`src/rtl/power_est_pkg.sv`:
```
// Shared types and constants for the power-estimation window controller.
package power_est_pkg;

    localparam int CNT_W      = 32;
    localparam int EST_W      = 64;
    localparam int SETTLE_LEN = 2;
    localparam int HYST_SHIFT = 3;
    localparam int SETTLE_W   = (SETTLE_LEN > 1) ? $clog2(SETTLE_LEN) : 1;

    typedef enum logic [1:0] {
        IDLE,
        ACCUM,
        SETTLE,
        REPORT
    } win_state_t;

    // Throttle releases only once the estimate drops a budget/8 margin below the budget.
    function automatic logic throttle_release(input logic [EST_W-1:0] estimate,
                                              input logic [EST_W-1:0] budget);
        return estimate <= (budget - (budget >> HYST_SHIFT));
    endfunction

endpackage

```
`src/rtl/sat_event_counter.sv`:
```
// Saturating activity counter: synchronous clear wins over increment, sticks at all-ones.
module sat_event_counter
    import power_est_pkg::*;
(
    input  logic             clk,
    input  logic             reset,
    input  logic             clear,
    input  logic             inc,
    output logic [CNT_W-1:0] count
);

    always_ff @(posedge clk or posedge reset) begin
        if (reset) begin
            count <= '0;
        end else if (clear) begin
            count <= '0;
        end else if (inc && (count != '1)) begin
            count <= count + 1'b1;
        end
    end

endmodule

```
`src/rtl/power_window_ctrl.sv`:
```
// Windowed activity counter / power report controller.
// Optional hysteretic throttle output enabled by defining POWER_THROTTLE_EN.
module power_window_ctrl
    import power_est_pkg::*;
#(
    parameter int WIN_W = 16
) (
    input  logic             clk,
    input  logic             reset,
    input  logic             enable,
    input  logic [WIN_W-1:0] window_len,
    input  logic             fsm_transition_evt,
    input  logic             pcwrite_toggle_evt,
    input  logic             recovery_cycle_evt,
    output logic [CNT_W-1:0] fsm_transition_count,
    output logic [CNT_W-1:0] pcwrite_toggle_count,
    output logic [CNT_W-1:0] recovery_cycle_count,
    input  logic [EST_W-1:0] power_estimate,
    input  logic [EST_W-1:0] budget,
    output logic             rpt_valid,
    input  logic             rpt_ready,
    output logic [EST_W-1:0] rpt_estimate,
    output logic             rpt_over,
    output logic             throttle
);

    localparam logic [SETTLE_W-1:0] SETTLE_LAST = SETTLE_W'(SETTLE_LEN - 1);

    win_state_t          state;
    win_state_t          state_next;
    logic [WIN_W-1:0]    win_cnt;
    logic [SETTLE_W-1:0] settle_cnt;
    logic                start_window;
    logic                count_en;
    logic                capture;
    logic                settle_done;

    assign settle_done = (settle_cnt == SETTLE_LAST);
    assign rpt_valid   = (state == REPORT);

    always_ff @(posedge clk or posedge reset) begin
        if (reset) begin
            state <= IDLE;
        end else begin
            state <= state_next;
        end
    end

    // enable is only looked at when a window could start, so dropping it mid-window
    // lets the current report finish.
    always_comb begin
        state_next   = state;
        start_window = 1'b0;
        count_en     = 1'b0;
        capture      = 1'b0;
        case (state)
            IDLE: begin
                if (enable) begin
                    start_window = 1'b1;
                    state_next   = ACCUM;
                end
            end
            ACCUM: begin
                count_en = 1'b1;
                if (win_cnt <= WIN_W'(1)) begin
                    state_next = SETTLE;
                end
            end
            SETTLE: begin
                if (settle_done) begin
                    capture    = 1'b1;
                    state_next = REPORT;
                end
            end
            REPORT: begin
                if (rpt_ready) begin
                    if (enable) begin
                        start_window = 1'b1;
                        state_next   = ACCUM;
                    end else begin
                        state_next = IDLE;
                    end
                end
            end
            default: begin
                state_next = IDLE;
            end
        endcase
    end

    // Settle waits out the estimator's register stage before the estimate is taken.
    always_ff @(posedge clk or posedge reset) begin
        if (reset) begin
            win_cnt      <= '0;
            settle_cnt   <= '0;
            rpt_estimate <= '0;
            rpt_over     <= 1'b0;
        end else begin
            if (start_window) begin
                win_cnt <= (window_len == '0) ? WIN_W'(1) : window_len;
            end else if (count_en) begin
                win_cnt <= win_cnt - 1'b1;
            end

            if (state != SETTLE) begin
                settle_cnt <= '0;
            end else if (!settle_done) begin
                settle_cnt <= settle_cnt + 1'b1;
            end

            if (capture) begin
                rpt_estimate <= power_estimate;
                rpt_over     <= (power_estimate > budget);
            end
        end
    end

    sat_event_counter u_fsm_cnt (
        .clk   (clk),
        .reset (reset),
        .clear (start_window),
        .inc   (count_en & fsm_transition_evt),
        .count (fsm_transition_count)
    );

    sat_event_counter u_pcw_cnt (
        .clk   (clk),
        .reset (reset),
        .clear (start_window),
        .inc   (count_en & pcwrite_toggle_evt),
        .count (pcwrite_toggle_count)
    );

    sat_event_counter u_rec_cnt (
        .clk   (clk),
        .reset (reset),
        .clear (start_window),
        .inc   (count_en & recovery_cycle_evt),
        .count (recovery_cycle_count)
    );

`ifdef POWER_THROTTLE_EN
    always_ff @(posedge clk or posedge reset) begin
        if (reset) begin
            throttle <= 1'b0;
        end else if (capture) begin
            if (power_estimate > budget) begin
                throttle <= 1'b1;
            end else if (throttle_release(power_estimate, budget)) begin
                throttle <= 1'b0;
            end
        end
    end
`else
    assign throttle = 1'b0;
`endif

endmodule

```
`config.mk`:
```
export PLATFORM = ihp-sg13g2
export DESIGN_NAME = power_window_ctrl
export DESIGN_NICKNAME = d
export VERILOG_FILES = /design/src/rtl/power_est_pkg.sv /design/src/rtl/sat_event_counter.sv /design/src/rtl/power_window_ctrl.sv
export SDC_FILE = /design/constraint.sdc
export NUM_CORES = 1
export LEC_CHECK = 0
export BUFFER_PORTS_ARGS = -buffer_cell sg13g2_buf_2
export CORE_MARGIN = 22
export CORE_UTILIZATION = 54
export CTS_BUF_LIST = sg13g2_buf_4 sg13g2_buf_8 sg13g2_buf_16
export CTS_CLUSTER_DIAMETER = 80
export CTS_CLUSTER_SIZE = 7
export DETAILED_ROUTE_END_ITERATION = 6
export PLACE_DENSITY = 0.87
export SLEW_MARGIN = 20
export SYNTH_ARGS = -nofsm -noshare
export SYNTH_HDL_FRONTEND = slang
export SYNTH_SLANG_ARGS = --single-unit
```
`constraint.sdc`:
```
create_clock -name clk -period 4.5 [get_ports clk]
set_clock_uncertainty 0.2 [all_clocks]
set_input_delay 0.675 -clock clk [delete_from_list [all_inputs] [get_ports clk]]
set_output_delay 0.675 -clock clk [all_outputs]
set_load 0.1 [all_outputs]
```
=== Word level (Yosys, flattened, before mapping) ===
Index checks and enable logic that the tools add are counted.

* Word-level logic and storage cells: 62
* Output and inout port bits: 163
* Input port bits: 151
* Register bits after elaboration: 180

* Eq/ne operators: 11
* Reduce and logical (&&, ||, !) cells: 10
* $add $sub $neg: 5
* Multiplexer cells: 23
* Order comparisons: 2
* Bitwise operators: 3

{| class="wikitable"
|+ Operator list
! kind !! count
|-
| two-way mux 32 bit || 6
|-
| adder 32 x 1 -> 32 bit (second input constant) || 3
|-
| != test 32 bit (second input constant) || 3
|-
| greater-than comparator 64 bit || 1
|-
| two-way mux 16 bit || 3
|-
| less-or-equal comparator 16 x 1 -> 1 bit (second input constant) || 1
|-
| zero test 16 bit || 1
|-
| subtractor 16 x 1 -> 16 bit (second input constant) || 1
|-
| two-way mux 1 bit || 8
|-
| two-way mux 2 bit || 4
|-
| != test 2 bit (second input constant) || 4
|-
| case mux 2 bit (4 select lines) || 1
|-
| nonzero test 2 bit || 4
|-
| == test 2 bit (second input constant) || 2
|-
| AND reduction 4 bit || 1
|-
| AND 1 bit || 3
|-
| logical AND 1 bit || 3
|-
| == test 2 x 1 -> 1 bit (second input constant) || 1
|-
| zero test 2 bit || 1
|-
| != test 2 x 1 -> 1 bit (second input constant) || 1
|-
| case mux 1 bit (2 select lines) || 1
|-
| adder 1 bit (second input constant) || 1
|}

=== Longest topological paths before layout ===
Gate-level depths: netlist of the first run.

* Depth in word-level cells: 6
* Depth in mapped cells: 13
* Mapped depth without buffers: 9

=== Hierarchy ===
Synthesis of the first run repeated with hierarchy kept, for this count alone.

* Cell total of the unflattened synthesis: 1,162
* Area total of the unflattened synthesis: 18,925.8 sq um

{| class="wikitable"
|+ By module, submodules not included
! module !! instances !! cells each !! area an instance (sq um) !! sequential area each (sq um)
|-
| sat_event_counter || 3 || 204 || 3,280.4 || 1,567.6
|-
| power_window_ctrl || 1 || 550 || 9,084.5 || 4,115.1
|}

=== Worst setup path after synthesis of the first run ===
No wires, ideal clock.

* Path type: in2reg
* Start point: in power_estimate[56]
* End point: reg rpt_over
* Cell stages on the path: 8
* Library setup time: 0.124 ns
* Buffers on the path: 0
* Setup slack: 2.578 ns
* Required time: 4.176 ns
* Arrival time: 1.598 ns
* Cells stage by stage: xor2_1 -> nor4_1 -> and4_1 -> nand3_1 -> nor4_1 -> nand3_1 -> o21ai_1 -> a21oi_1

* Longest elaborated chain between the ends: 1

{| class="wikitable"
|+ Ends and longest elaborated chain
! item !! RTL line !! source
|-
| start, declared || power_window_ctrl.sv:18 || <nowiki>input logic [EST_W-1:0] power_estimate,</nowiki>
|-
| greater-than comparator 64 bit || power_window_ctrl.sv:113 || <nowiki>rpt_over <= (power_estimate > budget);</nowiki>
|-
| end signal, assigned || power_window_ctrl.sv:113 ||
|-
| end, declared || power_window_ctrl.sv:23 || <nowiki>output logic rpt_over,</nowiki>
|}

Every way passes these cells.
A chain may end at the register's enable or synchronous reset.

=== Worst setup path after layout of the first run ===
* Start point: reg u_rec_cnt.count[0]
* End point: reg u_rec_cnt.count[14]

* Longest elaborated chain between the ends: 3
* Elaborated cells on any way between the ends: 6
* Those cells by class: 1 x add/sub; 1 x eq/ne; 2 x mux; 2 x reduce/logical

{| class="wikitable"
|+ Ends and longest elaborated chain
! item !! RTL line !! source
|-
| start, declared || sat_event_counter.sv:9 || <nowiki>output logic [CNT_W-1:0] count</nowiki>
|-
| start signal, assigned || sat_event_counter.sv:18 || <nowiki>count <= count + 1'b1;</nowiki>
|-
| adder 32 x 1 -> 32 bit or != test 32 bit (tied branches) || sat_event_counter.sv:18, sat_event_counter.sv:17 ||
|-
| two-way mux 32 bit or logical AND 1 bit (tied branches) || sat_event_counter.sv:17 || <nowiki>end else if (inc && (count != '1)) begin</nowiki>
|-
| two-way mux 32 bit or nonzero test 2 bit (tied branches) || - ||
|}

Parallel ways exist; a longest one is shown, timed or not. The select of a mux whose other input is x is not followed.

==> results of run 1 <==
-- flip-flops by register name, summed over array words and instances (netlist names) --
signal and count:
rpt_estimate 64, u_fsm_cnt.count 32, u_pcw_cnt.count 32, u_rec_cnt.count 32, win_cnt 16, state 2
rpt_over 1, settle_cnt 1
-- worst max-delay path by stage --
stage	startpoint	end	cells after the start
after floorplan	reset	rpt_estimate[0]	1
after global placement	u_rec_cnt.count[1]	u_rec_cnt.count[13]	11
after detailed placement	u_rec_cnt.count[0]	u_rec_cnt.count[13]	11
after CTS	u_rec_cnt.count[1]	u_rec_cnt.count[10]	11
after global routing	u_rec_cnt.count[1]	u_rec_cnt.count[13]	11
final	u_rec_cnt.count[0]	u_rec_cnt.count[14]	11
-- cell families (layout without fill, tap and decap cells) --
| family | Yosys count | after routing | synth area share |
|---|---|---|---|
| buffers and inverters | 116 | 500 | 0.0485 |
| AOI/OAI and AO/OA | 220 | 220 | 0.116 |
| xor gates and xnor gates | 82 | 82 | 0.0648 |
| muxes | 55 | 55 | 0.0543 |
| other | 1 | 1 | 0.000395 |
| DFF | 180 | 180 | 0.480 |
| and+or+nand+nor | 479 | 479 | 0.236 |
-- cells in the final DEF, fill, tap and decap left out, types with 37 or more instances in the layout --
cell	n
nor2b_1	37
nor2_1	85
mux2_1	55
nand2b_1	53
a21oi_1	37
nand3_1	54
o21ai_1	147
xor2_1	39
dfrbpq_1	180
nand2_1	98
xnor2_1	43
inv_1	66
buf_1	73
buf_2	312
-- Yosys cell counts --
library cell,count,area share
nor3_2,2,0.0018
o21ai_1,147,0.073
nand2b_1,53,0.026
buf_8,5,0.0064
nand3b_1,3,0.0021
nor2b_1,37,0.018
nor4_2,2,0.0024
or4_1,3,0.0024
xnor2_1,43,0.034
a21o_1,13,0.0090
buf_2,20,0.0099
a221oi_1,12,0.0095
or2_1,2,0.00099
nor2_1,85,0.034
dfrbpq_1,180,0.48
buf_1,33,0.013
nor3_1,23,0.011
nand3_1,54,0.027
a21oi_2,1,0.00079
tielo,1,0.00039
xor2_1,39,0.031
a21oi_1,37,0.018
or3_1,3,0.0021
and2_1,31,0.015
and4_1,21,0.017
buf_4,4,0.0032
nor2_2,3,0.0018
nand2_1,98,0.039
nand4_1,27,0.016
inv_1,54,0.016
nor4_1,17,0.010
and3_1,15,0.010
mux2_1,55,0.054
a22oi_1,10,0.0059
-- power breakdown --
group	switching [mW]	internal, mW
clock network	0.510	1.06
logic	1.67	0.527
registers	0.182	2.72
-- metal layers --
layer   share of wire  wire (µm)  GRT usage  up-vias
Metal1              -          -          -     4813
Metal2           0.49      22100      0.268     4444
Metal3           0.46      21100      0.186      326
Metal4          0.047       2110    0.00460        6
Metal5        0.00097         44          0        -
-- cell type report --
class / instances / area [µm²] / share of cell area
Inverter: 54 / 294 / 0.0129
Multi-Input combinational cell: 836 / 8670 / 0.381
Timing Repair Buffer: 385 / 3360 / 0.148
Tie cell: 1 / 7.26 / 0.000320
Clock inverter: 12 / 65.3 / 0.00288
Clock buffer: 49 / 1500 / 0.0662
Sequential cell: 180 / 8820 / 0.388
-- tightest hold or removal path, delay by kind of cell, from the launching register on --
family	cells	cell delay (ns)
AO/OA/AOI/OAI	1	0.04
flip-flops	1	0.17
AND/OR/NAND/NOR	1	0.03
-- metrics by stage --
step                      cells  utilization  area (µm²)  setup WS (ns)
after CTS                  1517        0.679       22700           1.85
after global routing       1517        0.679       22700           1.61
after global placement     1456        0.632       21100           2.04
final                      1517        0.679       22700           1.81
after detailed placement   1456        0.632       21100           1.88
after floorplan            1133            -       18400          0.360
==> impl_metrics.csv, run 1 <==
group,metric,value,unit
clock_tree,cts-hold-fix-buffers,0,
timing,rsz0062_at_grt,"false",
drt,via_per_inst,6.32,
hold_path,holdPathStages,2,
timing,max_freq,0.372,GHz
outcome,status,"complete, but fails checks",
worst_setup_path,crit_path_start_kind,"flop",
global_route,grt-ovfl-total,0,
placement,place_hpwl,36900,µm
global_route,grt_pass1_vias,9569,
yosys,yosys.cell_types.count,34,
worst_setup_path,crit_path_cell_trace,"and4_1 -> nand4_1 -> nor4_2 -> nand4_1 -> and2_1 -> buf_1 -> buf_1 -> buf_1 -> nand4_1 -> xor2_1 -> nor2_1",
worst_setup_path,r2r_end,"u_rec_cnt.count[14]",
placement,numPortBuffers,312,
worst_setup_path,critPathBufInv,3,
drt,dr.pass1.iters,5,
worst_setup_path,cp_slowest_cell,"nand4_1",
clock_tree,cts_setup_buffers,0,
floorplanning,die_w,229,µm
cells_and_area,antenna_cells,0,
timing,fin_crit_sh,0.598,
yosys,syn-cell-area,0.0184,mm²
flow_run,cap_violations,0,
pwr,p_leak,835,nW
yosys,syn_inst,1133,
worst_setup_path,rrSetupSlack,1.81,ns
floorplanning,die_h,229,µm
timing,relSlewSlack,0.826,
pwr,powerDensity,294,mW/mm²
pwr,power.total,6.67,mW
yosys,yosysWarnings,1,
clock_tree,cts_tree,"built",
timing,finalSetupViolCount,0,
drt,final_antenna_net_count,0,
global_route,grt_pass1_wl,67600,µm
global_route,grt_max_degree,17,
floorplanning,core_area,0.0334,mm²
clock_tree,postCtsResizedCells,0,
outcome,violations,"fanout limit",
drt,wl_per_cell,29.9,µm
clock_tree,clk_latency,0.37,ns
drt,first_iter_violations,518,
hold_path,hold_path.startpoint,"rpt_estimate[7]",
timing,slew_violations,0,
cells_and_area,final_net_count,1658,
timing,whs,0.0820,ns
drt,drc,0,
timing,finalCriticalPeriod,2.69,ns
floorplanning,die-area,0.0522,mm²
floorplanning,n_tap_cell,0,
drt,vias,9589,
cells_and_area,drive_gt1_frac,0.243,
yosys,syn_area_per_cell,16.2,µm²
clock_tree,cts_sinks,180,
drt,wirelength,45400,µm
floorplanning,rows,48,
clock_tree,cts_buffers,49,
hold_path,hp-class,"flop to flop",
worst_setup_path,cp.arrival,2.73,ns
floorplanning,initial_core_util,0.550,
yosys,syn_nets,1284,
worst_setup_path,critPathCaptureType,"flop",
placement,place_congestion,0.627,
floorplanning,io_pins,314,
cells_and_area,area_growth,23.6,%
global_route,grt_usage,0.112,
worst_setup_path,path_class,"flop to flop",
worst_setup_path,reg2reg_depth,11,
worst_setup_path,critPathTopFamily,"simple AND/OR/NAND/NOR gates",
timing,setup_tns,0,ns
timing,drv_fanout,1,
global_route,antenna_found_initial,0,
hold_path,hold_path_end,"rpt_estimate[7]",
worst_setup_path,timing.rr.start,"u_rec_cnt.count[0]",
clock_tree,clockBufferDepth,3,
clock_tree,clk_pin_slew_worst_paths,0.03,ns
worst_setup_path,crit_fanout,8,
cells_and_area,n_fill_cell,1572,
clock_tree,clock-root-buffer,"buf_8",
timing,worst_pin_slew,0.437,ns
timing,hold_viol_final,0,
worst_setup_path,cp_slowest_stage_delay,0.42,ns
clock_tree,htree_levels,5,
yosys,yosysSeqAreaShare,0.480,
yosys,ys_seq_elements,180,
worst_setup_path,crit_required,4.55,ns
pwr,vdd_drop_max,0.00573,V
Power figures use the tool's default switching activity.
==> inputs of run 2 (changes only) <==
==> constraint.sdc (replaced) <==
create_clock -name clk -period 2.6 [get_ports clk]
set_clock_uncertainty 0.2 [all_clocks]
set_input_delay 0.39 -clock clk [delete_from_list [all_inputs] [get_ports clk]]
set_output_delay 0.39 -clock clk [all_outputs]
set_load 0.1 [all_outputs]
==> impl_metrics.csv, run 2 (synthesis results as in run 1) <==
group,metric,value,unit
outcome,status,"complete, but fails checks",
outcome,violations,"fanout limit",
drt,vias,9620,
floorplanning,core_area,0.0334,mm²
cells_and_area,drive_gt1_frac,0.245,
timing,finalSetupViolCount,0,
timing,rsz0062_at_grt,"false",
worst_setup_path,crit_fanout,8,
placement,place_hpwl,36500,µm
worst_setup_path,crit_path_start_kind,"flop",
clock_tree,cts_buffers,49,
cells_and_area,largest_reg_flops,64,
drt,drc,0,
clock_tree,clockBufferDepth,3,
placement,place_congestion,0.639,
pwr,switchingPower,4.10,mW
pwr,p_comb_frac,0.331,
hold_path,holdPathStages,3,
global_route,grt_pass1_vias,9546,
floorplanning,die_w,229,µm
timing,finalCriticalPeriod,2.29,ns
global_route,grt_pass1_wl,67200,µm
pwr,switching_share,0.355,
flow_run,cap_violations,0,
timing,drv_fanout,1,
drt,final_antenna_net_count,0,
pwr,powerDensity,505,mW/mm²
clock_tree,postCtsResizedCells,0,
floorplanning,rows,48,
floorplanning,n_tap_cell,0,
cells_and_area,final_common_cell,"buf_2",
cells_and_area,regMostFlops,"rpt_estimate",
drt,wirelength,45100,µm
timing,max_freq,0.437,GHz
worst_setup_path,path_class,"flop to flop",
placement,numPortBuffers,312,
floorplanning,die-area,0.0522,mm²
cells_and_area,final_net_count,1673,
drt,wl_per_cell,29.4,µm
worst_setup_path,critPathCaptureType,"flop",
timing,fin_crit_sh,0.879,
cells_and_area,area_growth,24.7,%
drt,via_per_inst,6.28,
clock_tree,htree_levels,5,
global_route,grt_usage,0.112,
pwr,internal_power,7.47,mW
floorplanning,die_h,229,µm
worst_setup_path,cp.arrival,2.33,ns
global_route,antenna_found_initial,0,
clock_tree,clk_pin_slew_worst_paths,0.03,ns
worst_setup_path,crit_required,2.64,ns
timing,hold_viol_final,0,
clock_tree,clk_latency,0.37,ns
cells_and_area,final_cell_mix,"buf_2 (317), dfrbpq_1 (180), o21ai_1 (147)",
clock_tree,cts_tree,"built",
pwr,seq_power_share,0.434,
global_route,grt-ovfl-total,0,
pwr,p_leak,832,nW
worst_setup_path,reg2reg_depth,10,
cells_and_area,antenna_cells,0,
pwr,vdd_drop_max,0.00790,V
clock_tree,clock-root-buffer,"buf_8",
drt,dr.pass1.iters,5,
cells_and_area,final_cells,1532,
timing,setup_tns,0,ns
floorplanning,io_pins,314,
timing,slew_violations,0,
timing,relSlewSlack,0.844,
clock_tree,cts_sinks,180,
timing,worst_pin_slew,0.391,ns
drt,first_iter_violations,467,
global_route,grt_max_degree,17,
placement,placed_cells,1462,
floorplanning,initial_core_util,0.550,
pwr,p_clk_frac,0.235,
hold_path,hp-class,"primary input to flop",
-- run 2: changes by cell type in the layout (fill, tap and decap cells not counted), sizes merged --
| cell | change |
|---|---|
| dlygate4sd3 | +9 |
| buf | +6 |
-- run 2: final timing paths --
| path | slack [ns] | startpoint | end |
|---|---|---|---|
| setup / recovery | 0.31 | u_rec_cnt.count[13] | u_rec_cnt.count[3] |
| hold reg to reg | 0.08 | rpt_estimate[63] | rpt_estimate[63] |
| min in group asynchronous | 0.14 | reset | rpt_estimate[18] |
| max in group asynchronous | 1.38 | reset | u_rec_cnt.count[11] |
| setup reg to reg | 0.31 | u_rec_cnt.count[13] | u_rec_cnt.count[3] |
| hold / removal | 0.03 | window_len[14] | win_cnt[14] |
-- run 2: timing repair --
item	4_1_cts	5_1_grt
hold endpoints to repair	8	1
setup buffers	0	0
hold buffers	8	1
-- run 2: power groups by stage --
stage	Combinational [mW]	Clock, mW	Sequential [mW]
after detailed placement	3.82	0	5.04
final	3.83	2.72	5.02
after CTS	3.83	2.75	5.02
after global routing	4.00	2.87	5.08
after floorplan	1.08	0	6.86
after global placement	3.75	0	5.02
-- run 2: area by class of cell --
class	instances	area, µm²
Clock buffer	49	1500
Sequential cell	180	8820
Multi-Input combinational cell	836	8670
Tie cell	1	7.26
Inverter	54	296
Fill cell	1536	10500
Clock inverter	12	65.3
Timing Repair Buffer	400	3560
-- run 2: layer usage --
| layer | track usage | wire (µm) | vias to the layer above |
|---|---|---|---|
| Metal1 | - | - | 4840 |
| Metal2 | 0.272 | 22400 | 4472 |
| Metal3 | 0.184 | 20900 | 304 |
| Metal4 | 0.00290 | 1820 | 4 |
| Metal5 | 0 | 9 | - |
-- run 2: per-stage QoR --
step | util | cell area [µm²] | power (mW) | hold WS, ns | worst slack, ns
after global placement | 0.634 | 21200 | 8.77 | 0.0735 | 0.474
final | 0.685 | 22900 | 11.6 | 0.0263 | 0.314
after floorplan | - | 18400 | 7.95 | 0.0678 | 0.248
after detailed placement | 0.634 | 21200 | 8.85 | 0.0765 | 0.357
after CTS | 0.685 | 22900 | 11.6 | 0.00481 | 0.345
after global routing | 0.685 | 22900 | 11.9 | 0.000575 | 0.206
-- run 2: worst max-delay path, cell delays in order (launching register included) --
cell and delay, ns:
dfrbpq_1 0.24, and4_1 0.20, nand4_1 0.28, nor4_2 0.26, nand4_1 0.18, and2_1 0.19
buf_1 0.14, buf_1 0.17, nand4_1 0.10, xor2_1 0.14, nor2_1 0.06
==> inputs of run 3 (changes only) <==
--- a/config.mk
+++ b/config.mk
@@ -12,8 +12,11 @@
 export CTS_CLUSTER_DIAMETER = 80
 export CTS_CLUSTER_SIZE = 7
 export DETAILED_ROUTE_END_ITERATION = 6
+export GPL_TIMING_DRIVEN = 0
 export PLACE_DENSITY = 0.87
+export RECOVER_POWER = 25
 export SLEW_MARGIN = 20
 export SYNTH_ARGS = -nofsm -noshare
 export SYNTH_HDL_FRONTEND = slang
 export SYNTH_SLANG_ARGS = --single-unit
+export TNS_END_PERCENT = 30
==> impl_metrics.csv, run 3 (synthesis results as in run 1) <==
group,metric,value,unit
clock_tree,clockBufferDepth,3,
flow_run,cap_violations,0,
cells_and_area,n_fill_cell,1504,
floorplanning,die_w,229,µm
timing,rsz0062_at_grt,"false",
drt,final_antenna_net_count,0,
cells_and_area,area_growth,27.4,%
placement,place_hpwl,39000,µm
timing,drv_fanout,1,
timing,fin_ws,0.173,ns
global_route,grt_usage,0.121,
global_route,grt-ovfl-total,0,
cells_and_area,final-seq-area,0.00882,mm²
clock_tree,htree_levels,5,
worst_setup_path,path_class,"flop to flop",
cells_and_area,final_cell_mix,"buf_2 (332), dfrbpq_1 (180), o21ai_1 (147)",
floorplanning,die_h,229,µm
hold_path,hold_path.startpoint,"window_len[14]",
drt,dr.pass1.iters,5,
worst_setup_path,crit_path_start_kind,"flop",
clock_tree,clock-root-buffer,"buf_8",
floorplanning,n_tap_cell,0,
clock_tree,clk_latency,0.37,ns
pwr,vdd_drop_max,0.0132,V
timing,max_freq,0.412,GHz
cells_and_area,largest_reg_flops,64,
placement,post_dp_cell_area,0.0217,mm²
cells_and_area,drive_gt1_frac,0.252,
timing,finalSetupViolCount,0,
global_route,antenna_found_initial,0,
floorplanning,initial_core_util,0.550,
drt,wl_per_cell,30.7,µm
clock_tree,postCtsResizedCells,0,
timing,relSlewSlack,0.839,
drt,drc,0,
cells_and_area,finish.instance_area,0.0234,mm²
worst_setup_path,crit_required,2.64,ns
floorplanning,rows,48,
timing,worst_pin_slew,0.403,ns
worst_setup_path,crit_path_start,"u_rec_cnt.count[13]",
clock_tree,cts_sinks,180,
global_route,grt_pass1_vias,9949,
worst_setup_path,cp.arrival,2.47,ns
cells_and_area,regMostFlops,"rpt_estimate",
floorplanning,die-area,0.0522,mm²
clock_tree,cts_tree,"built",
hold_path,hp-class,"primary input to flop",
cells_and_area,multi_input_area,0.00867,mm²
drt,vias,9873,
drt,wirelength,48500,µm
cells_and_area,final_net_count,1721,
drt,via_per_inst,6.25,
timing,slew_violations,0,
outcome,violations,"fanout limit",
pwr,powerDensity,502,mW/mm²
clock_tree,cts_buffers,49,
pwr,p_leak,804,nW
floorplanning,core_area,0.0334,mm²
cells_and_area,final_common_cell,"buf_2",
clock_tree,cts_setup_buffers,0,
placement,place_congestion,0.649,
timing,fin_crit_sh,0.933,
cells_and_area,antenna_cells,0,
worst_setup_path,timing.rr.start,"u_rec_cnt.count[13]",
global_route,grt_max_degree,17,
worst_setup_path,crit_fanout,8,
placement,numPortBuffers,312,
worst_setup_path,critPathCaptureType,"flop",
floorplanning,io_pins,314,
timing,hold_viol_final,0,
outcome,status,"complete, but fails checks",
timing,finalCriticalPeriod,2.43,ns
drt,first_iter_violations,533,
clock_tree,clk_pin_slew_worst_paths,0.03,ns
placement,dp_slack,0.154,ns
global_route,grt_pass1_wl,71700,µm
==> run 3: final timing paths <==
path	endpoint	slack, ns	cells after the start
min	win_cnt[14]	0.02	3
min in group asynchronous	u_fsm_cnt.count[16]	0.45	4
max reg2reg	u_rec_cnt.count[0]	0.17	13
max	u_rec_cnt.count[0]	0.17	13
max in group asynchronous	rpt_estimate[44]	1.12	6
min reg2reg	rpt_estimate[61]	0.08	2
==> run 3: per-layer routing <==
layer   part of all wire  GRT usage  vias up  wire (µm)
Metal1                 -          -     4937          -
Metal2              0.49      0.296     4553      23800
Metal3              0.45      0.194      379      22000
Metal4             0.054    0.00681        4       2610
Metal5            0.0010          0        -         50
==> run 3: stage by stage <==
step | TNS [ns] | cells | hold WS, ns | util | power (mW)
floorplan | 0 | 1133 | 0.0678 | - | 7.95
global placement | -66.31 | 1445 | 0.0713 | 0.634 | 8.85
detailed placement | 0 | 1509 | 0.0763 | 0.648 | 8.99
CTS | 0 | 1576 | 0.000470 | 0.698 | 11.7
global route | 0 | 1580 | 0.000798 | 0.700 | 12.1
finish | 0 | 1580 | 0.0210 | 0.700 | 11.7
==> run 3: layout make-up <==
cell class / count / area share
Buffer: 62 / 0.0255
Clock buffer: 49 / 0.0643
Clock inverter: 12 / 0.00279
Inverter: 54 / 0.0126
Multi-Input combinational cell: 836 / 0.370
Sequential cell: 180 / 0.377
Tie cell: 1 / 0.000310
Timing Repair Buffer: 386 / 0.148
==> run 3: critical path, stage by stage, from the launching register on <==
cell and delay (ns):
dfrbpq_1 0.20, buf_8 0.09, and4_1 0.16, nand4_1 0.26, nor4_2 0.28, nand4_1 0.20, and2_1 0.12, buf_4 0.10
buf_8 0.09, buf_1 0.15, buf_8 0.12, buf_1 0.16, xnor2_1 0.13, nor2_1 0.06
==> run 3: where the power goes <==
group / internal [mW] / switching [mW]
logic: 1.01 / 2.99
clock network: 1.84 / 0.904
registers: 4.70 / 0.297
total: 7.55 / 4.19
==> run 3: timing repair <==
item / in CTS / in global routing
endpoints found under the hold margin: 6 / 4
hold buffers: 6 / 4
setup endpoints to repair: 0 / 1
